`src/rtl/if1_fetch_buffer.sv`:
```
// IF1->ID fetch buffer: credit-gated icache issue, in-order PC tag check,
// line realignment by PC offset, stale-response dropping after flush.
module if1_fetch_buffer #(
  parameter int unsigned FETCH_W      = 2,
  parameter int unsigned DEPTH        = 4,
  parameter int unsigned MAX_INFLIGHT = 2,
  parameter logic [31:0] INST_NOP     = 32'h0340_0000
) (
  input  logic                 clk,
  input  logic                 rstn,
  input  logic                 flush,
  input  logic [31:0]          req_pc,
  input  logic                 req_valid,
  output logic                 req_ready,
  input  logic                 rsp_valid,
  input  logic [31:0]          rsp_pc,
  input  logic [31:0]          rsp_pc_next,
  input  logic                 rsp_taken,
  input  logic [FETCH_W*32-1:0] rsp_inst,
  input  logic [31:0]          rsp_badv,
  input  logic [6:0]           rsp_excp,
  input  logic [1:0]           rsp_excp_flag,
  output logic                 out_valid,
  input  logic                 out_ready,
  output logic [31:0]          out_pc,
  output logic [31:0]          out_pc_next,
  output logic                 out_taken,
  output logic [FETCH_W*32-1:0] out_inst,
  output logic [FETCH_W-1:0]   out_mask,
  output logic [31:0]          out_badv,
  output logic [6:0]           out_excp,
  output logic [1:0]           out_excp_flag,
  output logic                 pc_mismatch,
  output logic                 err_unexpected
);

  localparam int unsigned OFF_W  = (FETCH_W > 1) ? $clog2(FETCH_W) : 1;
  localparam int unsigned PTR_W  = $clog2(DEPTH);
  localparam int unsigned CNT_W  = $clog2(DEPTH) + 1;
  localparam int unsigned IF_W   = $clog2(MAX_INFLIGHT) + 1;
  localparam int unsigned TAG_W  = (MAX_INFLIGHT > 1) ? $clog2(MAX_INFLIGHT) : 1;
  localparam int unsigned SUM_W  = ((CNT_W > IF_W) ? CNT_W : IF_W) + 1;
  localparam int unsigned INST_W = FETCH_W * 32;

  typedef struct packed {
    logic [31:0]        pc;
    logic [31:0]        pc_next;
    logic               taken;
    logic [INST_W-1:0]  inst;
    logic [FETCH_W-1:0] mask;
    logic [31:0]        badv;
    logic [6:0]         excp;
    logic [1:0]         flag;
  } entry_t;

  entry_t             fifo_q [DEPTH];
  entry_t             fifo_d [DEPTH];
  logic [31:0]        tag_q  [MAX_INFLIGHT];
  logic [31:0]        tag_d  [MAX_INFLIGHT];
  logic [PTR_W-1:0]   rd_ptr_q, rd_ptr_d, wr_ptr_q, wr_ptr_d;
  logic [CNT_W-1:0]   count_q, count_d;
  logic [IF_W-1:0]    inflight_q, inflight_d, drop_cnt_q, drop_cnt_d;
  logic [TAG_W-1:0]   tag_rd_q, tag_rd_d, tag_wr_q, tag_wr_d;
  logic               pc_mismatch_q, pc_mismatch_d;
  logic               err_unexpected_q, err_unexpected_d;

  logic               issue, rsp_drop, rsp_acc, rsp_unexp, tag_hit, wr, pop;
  logic [OFF_W-1:0]   off;
  logic [31:0]        lane;
  logic               lane_ok;
  entry_t             new_entry;
  entry_t             head;

  // Credit check uses registered occupancy only; reset holds it low.
  always_comb begin
    req_ready = rstn && !flush
             && (SUM_W'(count_q) + SUM_W'(inflight_q) < SUM_W'(DEPTH))
             && (SUM_W'(inflight_q) + SUM_W'(drop_cnt_q) < SUM_W'(MAX_INFLIGHT));
    out_valid = (count_q != '0);
    issue     = req_valid && req_ready;
    rsp_drop  = rsp_valid && (drop_cnt_q != '0);
    rsp_acc   = rsp_valid && (drop_cnt_q == '0) && (inflight_q != '0);
    rsp_unexp = rsp_valid && (drop_cnt_q == '0) && (inflight_q == '0);
    tag_hit   = (rsp_pc == tag_q[tag_rd_q]);
    wr        = rsp_acc && tag_hit && !flush;
    pop       = out_valid && out_ready && !flush;
  end

  // Shift the line down by the PC's lane offset; lanes past the line end are NOPs.
  always_comb begin
    new_entry         = '0;
    new_entry.pc      = rsp_pc;
    new_entry.pc_next = rsp_pc_next;
    new_entry.taken   = rsp_taken;
    off               = rsp_pc[OFF_W+1:2];
    lane              = INST_NOP;
    lane_ok           = 1'b0;
    for (int unsigned i = 0; i < FETCH_W; i++) begin
      lane    = INST_NOP;
      lane_ok = 1'b0;
      for (int unsigned j = 0; j < FETCH_W; j++) begin
        if (j == i + 32'(off)) begin
          lane    = rsp_inst[j*32 +: 32];
          lane_ok = 1'b1;
        end
      end
      new_entry.inst[i*32 +: 32] = lane;
      new_entry.mask[i]          = lane_ok;
    end
    if (rsp_excp_flag != 2'b00) begin
      new_entry.mask = FETCH_W'(1);
      new_entry.flag = 2'b11;
      new_entry.badv = rsp_badv;
      new_entry.excp = rsp_excp;
    end
  end

  // Next-state for FIFO, tag queue and counters; flush overrides everything.
  always_comb begin
    fifo_d           = fifo_q;
    tag_d            = tag_q;
    rd_ptr_d         = rd_ptr_q;
    wr_ptr_d         = wr_ptr_q;
    count_d          = count_q;
    inflight_d       = inflight_q;
    drop_cnt_d       = drop_cnt_q;
    tag_rd_d         = tag_rd_q;
    tag_wr_d         = tag_wr_q;
    pc_mismatch_d    = 1'b0;
    err_unexpected_d = err_unexpected_q;
    if (flush) begin
      rd_ptr_d   = '0;
      wr_ptr_d   = '0;
      count_d    = '0;
      inflight_d = '0;
      tag_rd_d   = '0;
      tag_wr_d   = '0;
      drop_cnt_d = drop_cnt_q + inflight_q
                 - IF_W'(rsp_valid && ((inflight_q | drop_cnt_q) != '0));
    end else begin
      if (issue) begin
        tag_d[tag_wr_q] = req_pc;
        tag_wr_d = (tag_wr_q == TAG_W'(MAX_INFLIGHT - 1)) ? '0 : tag_wr_q + TAG_W'(1);
      end
      if (rsp_drop) begin
        drop_cnt_d = drop_cnt_q - IF_W'(1);
      end
      if (rsp_acc) begin
        tag_rd_d = (tag_rd_q == TAG_W'(MAX_INFLIGHT - 1)) ? '0 : tag_rd_q + TAG_W'(1);
        pc_mismatch_d = !tag_hit;
      end
      if (rsp_unexp) begin
        err_unexpected_d = 1'b1;
      end
      if (wr) begin
        fifo_d[wr_ptr_q] = new_entry;
        wr_ptr_d = wr_ptr_q + PTR_W'(1);
      end
      if (pop) begin
        rd_ptr_d = rd_ptr_q + PTR_W'(1);
      end
      count_d    = count_q + CNT_W'(wr) - CNT_W'(pop);
      inflight_d = inflight_q + IF_W'(issue) - IF_W'(rsp_acc);
    end
  end

  always_ff @(posedge clk or negedge rstn) begin
    if (!rstn) begin
      for (int unsigned i = 0; i < DEPTH; i++) fifo_q[i] <= '0;
      for (int unsigned i = 0; i < MAX_INFLIGHT; i++) tag_q[i] <= '0;
      rd_ptr_q         <= '0;
      wr_ptr_q         <= '0;
      count_q          <= '0;
      inflight_q       <= '0;
      drop_cnt_q       <= '0;
      tag_rd_q         <= '0;
      tag_wr_q         <= '0;
      pc_mismatch_q    <= 1'b0;
      err_unexpected_q <= 1'b0;
    end else begin
      fifo_q           <= fifo_d;
      tag_q            <= tag_d;
      rd_ptr_q         <= rd_ptr_d;
      wr_ptr_q         <= wr_ptr_d;
      count_q          <= count_d;
      inflight_q       <= inflight_d;
      drop_cnt_q       <= drop_cnt_d;
      tag_rd_q         <= tag_rd_d;
      tag_wr_q         <= tag_wr_d;
      pc_mismatch_q    <= pc_mismatch_d;
      err_unexpected_q <= err_unexpected_d;
    end
  end

  // Head entry presented to decode; empty buffer shows NOPs and zeroed fields.
  always_comb begin
    head = fifo_q[rd_ptr_q];
    if (out_valid) begin
      out_pc        = head.pc;
      out_pc_next   = head.pc_next;
      out_taken     = head.taken;
      out_inst      = head.inst;
      out_mask      = head.mask;
      out_badv      = head.badv;
      out_excp      = head.excp;
      out_excp_flag = head.flag;
    end else begin
      out_pc        = '0;
      out_pc_next   = '0;
      out_taken     = 1'b0;
      out_inst      = {FETCH_W{INST_NOP}};
      out_mask      = '0;
      out_badv      = '0;
      out_excp      = '0;
      out_excp_flag = '0;
    end
    pc_mismatch    = pc_mismatch_q;
    err_unexpected = err_unexpected_q;
  end

  a_no_overflow: assert property (@(posedge clk) disable iff (!rstn)
    !(wr && (count_q == CNT_W'(DEPTH))));

endmodule

```
`config.mk`:
```
export PLATFORM = ihp-sg13g2
export DESIGN_NAME = if1_fetch_buffer
export DESIGN_NICKNAME = d
export VERILOG_FILES = /design/src/rtl/if1_fetch_buffer.sv
export SDC_FILE = /design/constraint.sdc
export NUM_CORES = 1
export LEC_CHECK = 0
export BUFFER_PORTS_ARGS = -buffer_cell sg13g2_buf_2
export CAP_MARGIN = 15
export CORE_MARGIN = 35
export CORE_UTILIZATION = 59
export CTS_CLUSTER_DIAMETER = 40
export DETAILED_ROUTE_END_ITERATION = 7
export HOLD_SLACK_MARGIN = 0.06
export PLACE_DENSITY = 0.83
export SYNTH_ARGS = -nofsm -noshare
export SYNTH_HDL_FRONTEND = slang
export SYNTH_SLANG_ARGS = --single-unit
export TNS_END_PERCENT = 50
```
`constraint.sdc`:
```
create_clock -name clk -period 2.42 [get_ports clk]
set_input_delay 0.242 -clock clk [delete_from_list [all_inputs] [get_ports clk]]
set_output_delay 0.242 -clock clk [all_outputs]
set_load 0.005 [all_outputs]
```
; After elaboration in Yosys (flattened, before gate mapping)
; Index checks and enable logic that the tools add are counted.
[op_classes]
n_addsub = 14
mul = 0
div = 0
n_lt_le_gt_ge = 8
eq_ne = 2
shifts = 0
n_mux = 45
bitwise = 6
reduce_logical = 34
[ops]
columns = op, n
row1 = 688-bit bitwise mux, 1
row2 = 172-bit 2-to-1 mux, 3
row3 = 32-bit 2-to-1 mux, 11
row4 = 172-bit binary-select mux with 2-bit select, 1
row5 = 172-bit demux with 2-bit select, 1
row6 = 64-bit bitwise mux, 1
row7 = 32-bit zero test, 2
row8 = 64-bit 2-to-1 mux, 1
row9 = 43-bit 2-to-1 mux, 1
row10 = 32-bit demux with 1-bit select, 1
row11 = 32-bit == test, 1
row12 = 2-bit 2-to-1 mux, 9
row13 = 2-bit nonzero test, 9
row14 = 1-bit logical AND, 15
row15 = 1-bit 2-to-1 mux, 13
row16 = 7-bit 2-to-1 mux, 1
row17 = "3-bit >= comparator, second input constant", 2
row18 = 2-bit inverter with 3-bit output, 2
row19 = 2-bit AND reduction, 3
row20 = "2-bit by 1-bit adder with 2-bit output, second input constant", 2
row21 = 3-bit by 2-bit adder with 4-bit output, 1
row22 = "2-bit >= comparator, second input constant", 2
row23 = 2-bit zero test, 2
row24 = "4-bit by 3-bit less-than comparator with 1-bit output, second input constant", 1
row25 = other kinds (19), 23
[totals]
register_bits = 767
latch_bits = 0
mem_bits_rw = 0
romBits = 0
input_bits = 208
out_inout_bits = 176
elab_cells = 152
n_memories = 0

; Longest topological paths before layout
; Gate-level depths: netlist (run 1).
[depth]
depth_word = 10
mapped_depth = 14
ltp_nobuf = 7

; Worst setup path after synthesis (run 1)
; OpenSTA, ideal clock, no wires.
[synth_timing]
path_kind = register to register
start = reg tag_rd_q
end = reg fifo_q[521] (netlist bit)
setup_time_ns = 0.130
arrival_ns = 1.697
required_ns = 2.290
path_slack_ns = 0.593
path_stages_with_launch = 15
path_buffers = 7
synth_period_minus_slack_ns = 1.827
path_cell_list = dfrbpq_1 > buf_16 > buf_16 > mux2_1 > xnor2_1 > nand4_1 > nor4_2 > buf_4 > and3_2 > buf_8 > nand4_1 > buf_4 > buf_16 > buf_16 > o21ai_1
[synth_via]
elab_chain_len = 8
[synth_rtl]
columns = element, line_no
row1 = "start, declared", 63  ; logic [TAG_W-1:0] tag_rd_q, tag_rd_d, tag_wr_q, tag_wr_d;
row2 = "start signal, assigned", 188  ; tag_rd_q <= tag_rd_d;
row3 = 1-bit inverter with 2-bit output (not written as such), 84  ; tag_hit = (rsp_pc == tag_q[tag_rd_q]);
row4 = 32-bit 2-to-1 mux (not written as such) (3 in a row), 84
row5 = 32-bit == test, 84
row6 = 1-bit logical AND (2 in a row), 85  ; wr = rsp_acc && tag_hit && !flush;
row7 = 2-bit AND reduction (no line), n/a
row8 = "end signal, assigned", 181  ; fifo_q <= fifo_d;
row9 = "end, declared", 56  ; entry_t fifo_q [DEPTH];
; Every way passes these cells. The select of a mux whose other input is x is not followed.
; A chain may end at the register's enable or synchronous reset.

; Worst setup path after layout (run 1)
[layout_timing]
start = reg tag_rd_q
end = reg fifo_q[208] (netlist bit)
; The elaborated chain is that of the path after synthesis.

==> results.json, run 1 <==
{
  "grt.total_usage": 0.1227,
  "floorplan.initialDensity": 0.6002,
  "antennaDiodeCount": 0,
  "power_density_mw_per_mm2": 440.8,
  "clockPowerShare": 0.475,
  "syn_area_per_cell_um2": 24.11,
  "fin_worst_skew_ps": 17.33,
  "cap_violations": 0,
  "worstMarginPinSlew_ps": 444.8,
  "syn_inst": 2673,
  "rr_worst_depth": 16,
  "first_global_vias": 27290,
  "place_ws_ps": -181.6,
  "fp.dieH_um": 400.5,
  "fanout_violations": 1,
  "worstHoldStart": "rsp_pc[31]",
  "cp_max_fo": 8,
  "syn_nets": 2881,
  "start_kind": "flip-flop",
  "design_area_mm2": 0.08105,
  "endpoint_kind": "flip-flop",
  "wl_metal4_um": 8348,
  "worstHoldEndpoint": "fifo_q[687]",
  "p_int_mw": 30.07,
  "cts.clk_slew.worst_paths_ps": 20,
  "setup_viol": 0,
  "antenna_found_initial": 0,
  "gp_congestion": 0.5681,
  "drt_first_pass_iters": 4,
  "ys_seq_area_frac": 0.5801,
  "clk_latency_ps": 400,
  "clockBufferDepth": 4,
  "ios": 384,
  "power.share.sequential": 0.491,
  "finalMaxSlewViolations": 0,
  "cellLeakagePower_nw": 2481,
  "hold_slack_ps": 124.5,
  "syn_to_final_growth_pct": 25.79,
  "drt-total-wl_um": 157400,
  "critPathBufInv": 9,
  "crit_chain": "buf_8 > buf_8 > mux2_1 > xnor2_1 > nand4_1 > buf_1 > nor4_2 > buf_2 > buf_8 > nand4_1 > buf_1 > buf_4 > buf_2 > buf_1 > nand2_1 > o21ai_1",
  "grt_max_degree": 17,
  "switching_share": 0.1584,
  "wl_metal3_um": 63550,
  "required_ps": 2680,
  "slowest_stage": "nand4_1",
  "num-nets-final": 3819,
  "grt_pass1_wl_um": 227600,
  "placed_area_mm2": 0.06913,
  "syn_area_mm2": 0.06443,
  "crit_type": "flip-flop to flip-flop",
  "critPathTopFamily": "buffers and inverters",
  "r2r-start": "tag_rd_q",
  "holdPathStages": 2,
  "die-area_mm2": 0.1604,
  "layout.area.seq_mm2": 0.03738,
  "post_drt_via_cell_ratio": 7.193,
  "multi_input_area_mm2": 0.02437,
  "utilization": 0.7550,
  "synth.distinct_cells": 30,
  "violations": "fanout limit",
  "slew_headroom": 0.8226,
  "ys_ff_latch": 763,
  "hpwl_um": 109300,
  "cts_tree": "done",
  "cts_max_level": 5,
  "fmax_ghz": 0.4301,
  "r2r_end": "fifo_q[208]",
  "clockRootBuffer": "buf_16",
  "ir_drop_mv": 8.705,
  "wl_per_cell_um": 42.67,
  "dp_cells": 3283,
  "drc": 0,
  "core_area_mm2": 0.1074,
  "instances_no_fill": 3690,
  "crit_arrival_ps": 2580,
  "via_count": 26540,
  "die_width_um": 400.5,
  "netSwitchingPower_mw": 5.658,
  "outcome": "complete, but fails checks",
  "n_tap_cell": 0,
  "comb_power_share": 0.034,
  "crit_start": "tag_rd_q",
  "fin_crit_sh": 0.9607,
  "rrSetupSlack_ps": 100,
  "min_path_type": "input pin to flip-flop",
  "drive_gt1_frac": 0.2060,
  "setup_ws_ps": 95.01,
  "fin_tns_setup_ps": 0,
  "io_buffers": 383,
  "hold_viol_final": 0,
  "drtAntennaViolNets": 0,
  "critPathMaxStageDelay_ps": 230,
  "wl_metal2_um": 85430,
  "nFillCells": 3570,
  "ys_warn_count": 1,
  "period_minus_slack_ps": 2325,
  "gr-total-overflow": 0,
  "rows": 86,
  "cts_sinks": 763,
  "numCtsBuffers": 177,
  "drtIter0Drc": 1894,
  "power_mw": 35.73
}
[placed cells by master (no fill, tap or decap), types with 3 or more instances in the layout]
master | netlist | routed
dfrbpq_1 | 763 | 762
mux2_1 | 521 | 521
buf_2 | 58 | 456
buf_1 | 129 | 363
nand2_1 | 334 | 334
o21ai_1 | 298 | 298
buf_16 | 8 | 188
mux4_1 | 171 | 171
and2_1 | 168 | 168
dlygate4sd3_1 | 0 | 133
buf_4 | 48 | 43
nand2b_1 | 38 | 38
xnor2_1 | 38 | 38
buf_8 | 5 | 34
inv_2 | 0 | 24
inv_1 | 9 | 23
nand4_1 | 21 | 21
nor2_1 | 13 | 13
or2_1 | 10 | 10
a21oi_1 | 10 | 10
inv_4 | 0 | 10
nor3_1 | 9 | 9
nand3_1 | 5 | 5
nor2b_1 | 3 | 3
[layer usage]
layer,vias up,part of all wire,GRT usage
Metal3,1073,0.40,0.1781
Metal5,-,0.00069,0
Metal4,10,0.053,0.006878
Metal2,13240,0.54,0.3201
Metal1,12220,-,-
[synthesized netlist by cell type]
library cell	instances	area, um2
and2_1	168	1524
nor3_1	9	81.65
nor4_2	2	43.55
nand2_2	1	10.89
or4_1	1	14.52
nand4_1	21	228.6
buf_8	5	117.9
dfrbpq_1	763	37380
nor2b_1	3	27.22
a21oi_1	10	90.72
mux4_1	171	6516
and3_2	1	12.70
nor2_1	13	94.35
a21o_1	1	12.70
buf_1	129	936.2
nand3b_1	2	25.40
or2_1	10	90.72
a22oi_1	2	21.70
xor2_1	2	29.03
xnor2_1	38	551.6
nand3_1	5	45.36
mux2_1	521	9453
nand2_1	334	2424
buf_2	58	526.2
nand2b_1	38	344.7
nor4_1	2	21.77
inv_1	9	48.99
o21ai_1	298	2703
buf_16	8	362.9
buf_4	48	696.7
[power by group through the flow]
stage / Combinational, mW / Clock (mW) / Sequential (mW)
detailed placement: 1.03 / 0 / 17.7
global route: 1.30 / 17.4 / 17.6
CTS: 1.19 / 16.9 / 17.5
floorplan: 0.582 / 0 / 17.6
global placement: 0.994 / 0 / 17.7
finish: 1.22 / 17.0 / 17.5
[registers in the layout, indices dropped and copies added (netlist names), 2 cells and up]
signal,flops
inflight_q,2
wr_ptr_q,2
count_q,3
rd_ptr_q,2
tag_q,64
fifo_q,684
drop_cnt_q,2
[final cells by class]
class	count	area share
multi-input cells	1653	0.3006
inverters	9	0.0006044
clock buffers	210	0.1116
flip-flops and latches	763	0.4612
clock inverters	48	0.004432
repair buffers	1007	0.1215
[logic make-up (layout without fill, tap and decap cells)]
family	count (synthesis)	after routing	share of synthesized area
flops	763	763	0.5801
xor+xnor	40	40	0.009011
compound gates	311	311	0.04390
mux	692	692	0.2478
simple gates	610	610	0.07744
buf+inv	257	1274	0.04173
[worst max-delay path by stage]
stage                              to  slack, ps  cells after the start
after floorplan           fifo_q[521]        590                     14
after global placement    fifo_q[178]       -170                     13
after detailed placement  fifo_q[197]       -180                     13
after CTS                 fifo_q[610]          3                     15
after global routing      fifo_q[208]        -10                     15
final                     fifo_q[208]        100                     16
[worst register-to-register path: cells and delay by family, from the launching register on]
family,cells,stage delay (ps)
AOI/OAI and AO/OA,1,100
xor gates and xnor gates,1,120
buffers and inverters,9,1040
DFF,1,210
muxes,1,170
and+or+nand+nor,4,540
[timing repair]
item,in CTS,in global routing
setup endpoints to repair,531,599
setup buffers,6,11
pin swaps,5,16
hold buffers,131,2
resized for setup,8,54
gates cloned,0,0
hold endpoints to repair,395,5
Power figures use the tool's default switching activity.
==> inputs of run 2 (changes only) <==
--- a/config.mk
+++ b/config.mk
@@ -13,6 +13,7 @@
 export DETAILED_ROUTE_END_ITERATION = 7
 export HOLD_SLACK_MARGIN = 0.06
 export PLACE_DENSITY = 0.83
+export REMOVE_ABC_BUFFERS = 1
 export SYNTH_ARGS = -nofsm -noshare
 export SYNTH_HDL_FRONTEND = slang
 export SYNTH_SLANG_ARGS = --single-unit
==> results.json, run 2 (same netlist as run 1, synthesis figures left out) <==
{
  "outcome": "complete, but fails checks",
  "violations": "fanout limit",
  "grt_pass1_wl_um": 233600,
  "grt.total_usage": 0.1265,
  "fanout_violations": 1,
  "hold_viol_final": 0,
  "nFillCells": 3552,
  "fin_worst_skew_ps": 20.67,
  "drive_gt1_frac": 0.2192,
  "post_drt_via_cell_ratio": 7.239,
  "setup_viol": 0,
  "slew_headroom": 0.8116,
  "floorplan.initialDensity": 0.6002,
  "die_width_um": 400.5,
  "clockBufferDepth": 4,
  "rsz0062_at_grt": "yes",
  "drtIter0Drc": 2118,
  "drtAntennaViolNets": 0,
  "via_count": 26880,
  "multi_input_area_mm2": 0.02437,
  "core_area_mm2": 0.1074,
  "layout.area.seq_mm2": 0.03738,
  "finalMaxSlewViolations": 0,
  "die-area_mm2": 0.1604,
  "final_common_cell": "dfrbpq_1",
  "utilization": 0.7627,
  "num-nets-final": 3826,
  "crit_arrival_ps": 2570,
  "grt_max_degree": 17,
  "top_register": "fifo_q",
  "hpwl_um": 109100,
  "fin_crit_sh": 0.9591,
  "drc": 0,
  "syn_to_final_growth_pct": 27.07,
  "gp_congestion": 0.5668,
  "clockRootBuffer": "buf_16",
  "first_global_vias": 27350,
  "cts_sinks": 763,
  "period_minus_slack_ps": 2321,
  "cap_violations": 0,
  "wl_per_cell_um": 43.69,
  "antennaDiodeCount": 0,
  "min_path_type": "input pin to flip-flop",
  "power_density_mw_per_mm2": 444.0,
  "clk_latency_ps": 410,
  "antenna_found_initial": 0,
  "io_buffers": 383,
  "crit_type": "flip-flop to flip-flop",
  "ir_drop_mv": 6.094,
  "start_kind": "flip-flop",
  "drt-total-wl_um": 162200,
  "cts.clk_slew.worst_paths_ps": 20,
  "ios": 384,
  "cp_max_fo": 7,
  "final_cell_mix": "762 x dfrbpq_1, 521 x mux2_1, 470 x buf_2",
  "top_regs": "fifo_q x684, tag_q x64, count_q x3",
  "fmax_ghz": 0.4308,
  "gr-total-overflow": 0,
  "largest_reg_flops": 684,
  "required_ps": 2670,
  "n_tap_cell": 0,
  "hold_slack_ps": 116.3,
  "rows": 86,
  "drt_first_pass_iters": 5,
  "numCtsBuffers": 181,
  "cellLeakagePower_nw": 2437,
  "worstMarginPinSlew_ps": 472.4,
  "cts_tree": "done",
  "endpoint_kind": "flip-flop",
  "cts_max_level": 5,
  "fp.dieH_um": 400.5
}
==> run 2: cell count changes in the layout (fill, tap and decap cells not counted), sizes merged <==
cell / previous run / this run
inv: 57 / 70
buf: 1084 / 1090
dlygate4sd3: 133 / 137
==> run 2: per-layer routing <==
layer,global-route usage,up-vias,routed length (um)
Metal2,0.3321,13410,87280
Metal5,0,-,105
Metal4,0.005762,18,8898
Metal1,-,12280,-
Metal3,0.1832,1175,65940
==> run 2: stage by stage <==
step / setup TNS, ps / instances / cell area [um2] / setup slack (ps) / power [mW]
global route: -410.1 / 3713 / 81880 / -28.90 / 36.91
CTS: -2.329 / 3695 / 81420 / -2.329 / 36.15
floorplan: -4379330 / 2425 / 61790 / -5745 / 18.13
detailed placement: 0 / 3284 / 69450 / 23.84 / 18.70
global placement: 0 / 3284 / 69450 / 39.03 / 18.65
finish: 0 / 3713 / 81880 / 98.98 / 36.35
==> run 2: layout make-up <==
cell class,instances,share of cell area
Inverter,9,0.0005983
Sequential cell,763,0.4565
Multi-Input combinational cell,1653,0.2976
Timing Repair Buffer,1010,0.1255
Clock buffer,217,0.1144
Clock inverter,61,0.005385
==> run 2: critical path, stage by stage (launching register included) <==
cell and delay [ps]:
dfrbpq_2 200, buf_8 100, buf_8 90, mux2_1 170
xnor2_1 190, nand4_1 220, nor4_2 170, buf_2 140
and3_2 180, buf_1 80, nand4_1 150, buf_8 140
buf_4 90, buf_4 100, o21ai_1 140
==> run 2: power breakdown <==
part / switching, mW / internal [mW] / total (mW)
clock network: 5.07 / 12.5 / 17.6
registers: 0.110 / 17.4 / 17.5
logic: 0.651 / 0.603 / 1.25
==> run 2: path summary, 6_finish.rpt <==
path / from / slack (ps) / cells past startpoint / endpoint
worst max-delay path: tag_rd_q / 100 / 14 / fifo_q[11]
worst min-delay path: rsp_pc[27] / 120 / 2 / fifo_q[339]
worst max register to register: tag_rd_q / 100 / 14 / fifo_q[11]
worst min register to register: fifo_q[13] / 280 / 2 / fifo_q[13]
max in group asynchronous: rstn / 730 / 8 / fifo_q[500]
min in group asynchronous: rstn / 450 / 3 / fifo_q[366]
==> run 2: what timing repair did <==
action	in CTS	in global routing
gates resized for setup	1	58
hold buffers	132	5
setup endpoints to repair	23	646
setup buffers	1	13
endpoints found under the hold margin	424	7
pin swaps	4	18
==> inputs of run 3 (changes only) <==
--- a/config.mk
+++ b/config.mk
@@ -7,12 +7,14 @@
 export LEC_CHECK = 0
 export BUFFER_PORTS_ARGS = -buffer_cell sg13g2_buf_2
 export CAP_MARGIN = 15
+export CELL_PAD_IN_SITES_DETAIL_PLACEMENT = 0
+export CELL_PAD_IN_SITES_GLOBAL_PLACEMENT = 1
 export CORE_MARGIN = 35
-export CORE_UTILIZATION = 59
+export CORE_UTILIZATION = 50
 export CTS_CLUSTER_DIAMETER = 40
 export DETAILED_ROUTE_END_ITERATION = 7
 export HOLD_SLACK_MARGIN = 0.06
-export PLACE_DENSITY = 0.83
+export PLACE_DENSITY_LB_ADDON = 0.1
 export REMOVE_ABC_BUFFERS = 1
 export SYNTH_ARGS = -nofsm -noshare
 export SYNTH_HDL_FRONTEND = slang
==> constraint.sdc (replaced) <==
create_clock -name clk -period 2.65 [get_ports clk]
set_input_delay 0.265 -clock clk [delete_from_list [all_inputs] [get_ports clk]]
set_output_delay 0.265 -clock clk [all_outputs]
set_load 0.005 [all_outputs]
==> results.json, run 3 (same netlist as run 1, synthesis figures left out) <==
{
  "outcome": "complete, but fails checks",
  "violations": "fanout limit",
  "fmax_ghz": 0.4107,
  "final_common_cell": "dfrbpq_1",
  "largest_reg_flops": 684,
  "rr_worst_depth": 12,
  "die-area_mm2": 0.1840,
  "r2r_end": "fifo_q[438]",
  "drive_gt1_frac": 0.2170,
  "grt_max_degree": 17,
  "p_int_mw": 29.03,
  "wl_metal4_um": 1556,
  "syn_to_final_growth_pct": 27.25,
  "placed_area_mm2": 0.06933,
  "gp_congestion": 0.5255,
  "cap_violations": 0,
  "fanout_violations": 1,
  "drc": 0,
  "via_count": 24110,
  "drtIter0Drc": 1008,
  "drt-total-wl_um": 144200,
  "drt_first_pass_iters": 5,
  "antennaDiodeCount": 0,
  "numCtsBuffers": 192,
  "wl_metal2_um": 77050,
  "power_density_mw_per_mm2": 419.4,
  "drtAntennaViolNets": 0,
  "grt_pass1_wl_um": 212600,
  "setup_viol": 0,
  "clockPowerShare": 0.503,
  "clockRootBuffer": "buf_16",
  "rows": 94,
  "worstHoldStart": "rsp_pc[9]",
  "netSwitchingPower_mw": 5.352,
  "cts.clk_slew.worst_paths_ps": 20,
  "hpwl_um": 110700,
  "wl_metal3_um": 65560,
  "required_ps": 2910,
  "comb_power_share": 0.031,
  "post_drt_via_cell_ratio": 6.515,
  "route.top_layer_used": "Metal4",
  "wl_per_cell_um": 38.95,
  "period_minus_slack_ps": 2435,
  "fin_worst_skew_ps": 10.91,
  "top_register": "fifo_q",
  "finalMaxSlewViolations": 0,
  "ios": 384,
  "slew_headroom": 0.8305,
  "fin_crit_sh": 0.9188,
  "multi_input_area_mm2": 0.02437,
  "final_cell_mix": "763 x dfrbpq_1, 521 x mux2_1, 456 x buf_2",
  "r2r-start": "tag_rd_q",
  "cellLeakagePower_nw": 3578,
  "rrSetupSlack_ps": 220,
  "fp.dieH_um": 429.0,
  "layout.area.seq_mm2": 0.03738,
  "die_width_um": 429.0,
  "io_buffers": 383,
  "cts_tree": "done",
  "switching_share": 0.1556,
  "worstMarginPinSlew_ps": 425.0,
  "dp_cells": 3282,
  "hold_viol_final": 0,
  "clockBufferDepth": 4,
  "start_kind": "flip-flop",
  "cp_max_fo": 8,
  "top_regs": "fifo_q x684, tag_q x64, count_q x3",
  "holdPathStages": 2,
  "gr-total-overflow": 0,
  "instances_no_fill": 3701,
  "first_global_vias": 26760,
  "cts_max_level": 5,
  "crit_type": "flip-flop to flip-flop",
  "grt.total_usage": 0.09914,
  "num-nets-final": 3796,
  "floorplan.initialDensity": 0.5058,
  "crit_arrival_ps": 2690,
  "ir_drop_mv": 15.99,
  "core_area_mm2": 0.1274,
  "cts_sinks": 763,
  "rsz0062_at_grt": "no",
  "min_path_type": "input pin to flip-flop",
  "worstHoldEndpoint": "fifo_q[493]",
  "n_tap_cell": 0,
  "design_area_mm2": 0.08199,
  "antenna_found_initial": 1,
  "power.share.sequential": 0.466,
  "clk_latency_ps": 410,
  "nFillCells": 5730,
  "endpoint_kind": "flip-flop"
}
## run 3: critical path: stages, from the launching register on
cell	delay, ps
dfrbpq_1	230
buf_8	120
buf_4	130
buf_2	110
mux2_1	170
xnor2_1	70
nand4_1	190
nor4_2	280
and3_2	280
nand4_1	190
buf_2	190
buf_1	190
o21ai_1	150
## run 3: final cells by class
type / instances / area share
inverter: 9 / 0.0005975
timing repair buffer: 969 / 0.1140
clock buffer: 239 / 0.1261
clock inverter: 68 / 0.006262
multi-input combinational: 1653 / 0.2972
sequential: 763 / 0.4559
## run 3: worst max path at each step
stage                        endpoint  startpoint  slack [ps]  depth (start not counted)
after floorplan           fifo_q[100]    tag_rd_q       -5510                          6
after global placement      fifo_q[7]    tag_rd_q          40                         11
after detailed placement   fifo_q[10]    tag_rd_q          20                         11
after CTS                  fifo_q[10]    tag_rd_q          20                         11
after global routing      fifo_q[438]    tag_rd_q          30                         12
final                     fifo_q[438]    tag_rd_q         220                         12
## run 3: routing by layer
layer / vias to the layer above / track usage
Metal2: 11640 / 0.2416
Metal1: 12230 / -
Metal4: 0 / 0.00002251
Metal5: - / 0
Metal3: 242 / 0.1621
## run 3: per-stage QoR
stage,util,power (mW),setup TNS [ps],setup WS (ps),hold WS (ps)
CTS,0.6432,34.44,0,16.89,60.20
global placement,0.5442,17.06,0,39.30,270.2
detailed placement,0.5442,17.09,0,16.29,275.3
floorplan,-,16.56,-4185950,-5515,262.2
global route,0.6436,35.05,0,26.20,60.01
finish,0.6436,34.38,0,215.3,115.0
## run 3: what timing repair did
action | 4_1_cts | 5_1_grt
resized for setup | 0 | 4
hold buffers | 108 | 0
hold endpoints to repair | 324 | 0
setup buffers | 0 | 4
endpoints found under the setup margin | 0 | 167
## run 3: power by group through the flow
stage	Combinational (mW)	Clock, mW	Sequential, mW
finish	1.07	17.3	16.0
global placement	0.944	0	16.1
detailed placement	0.961	0	16.1
floorplan	0.451	0	16.1
CTS	1.07	17.4	16.0
global route	1.15	17.9	16.0
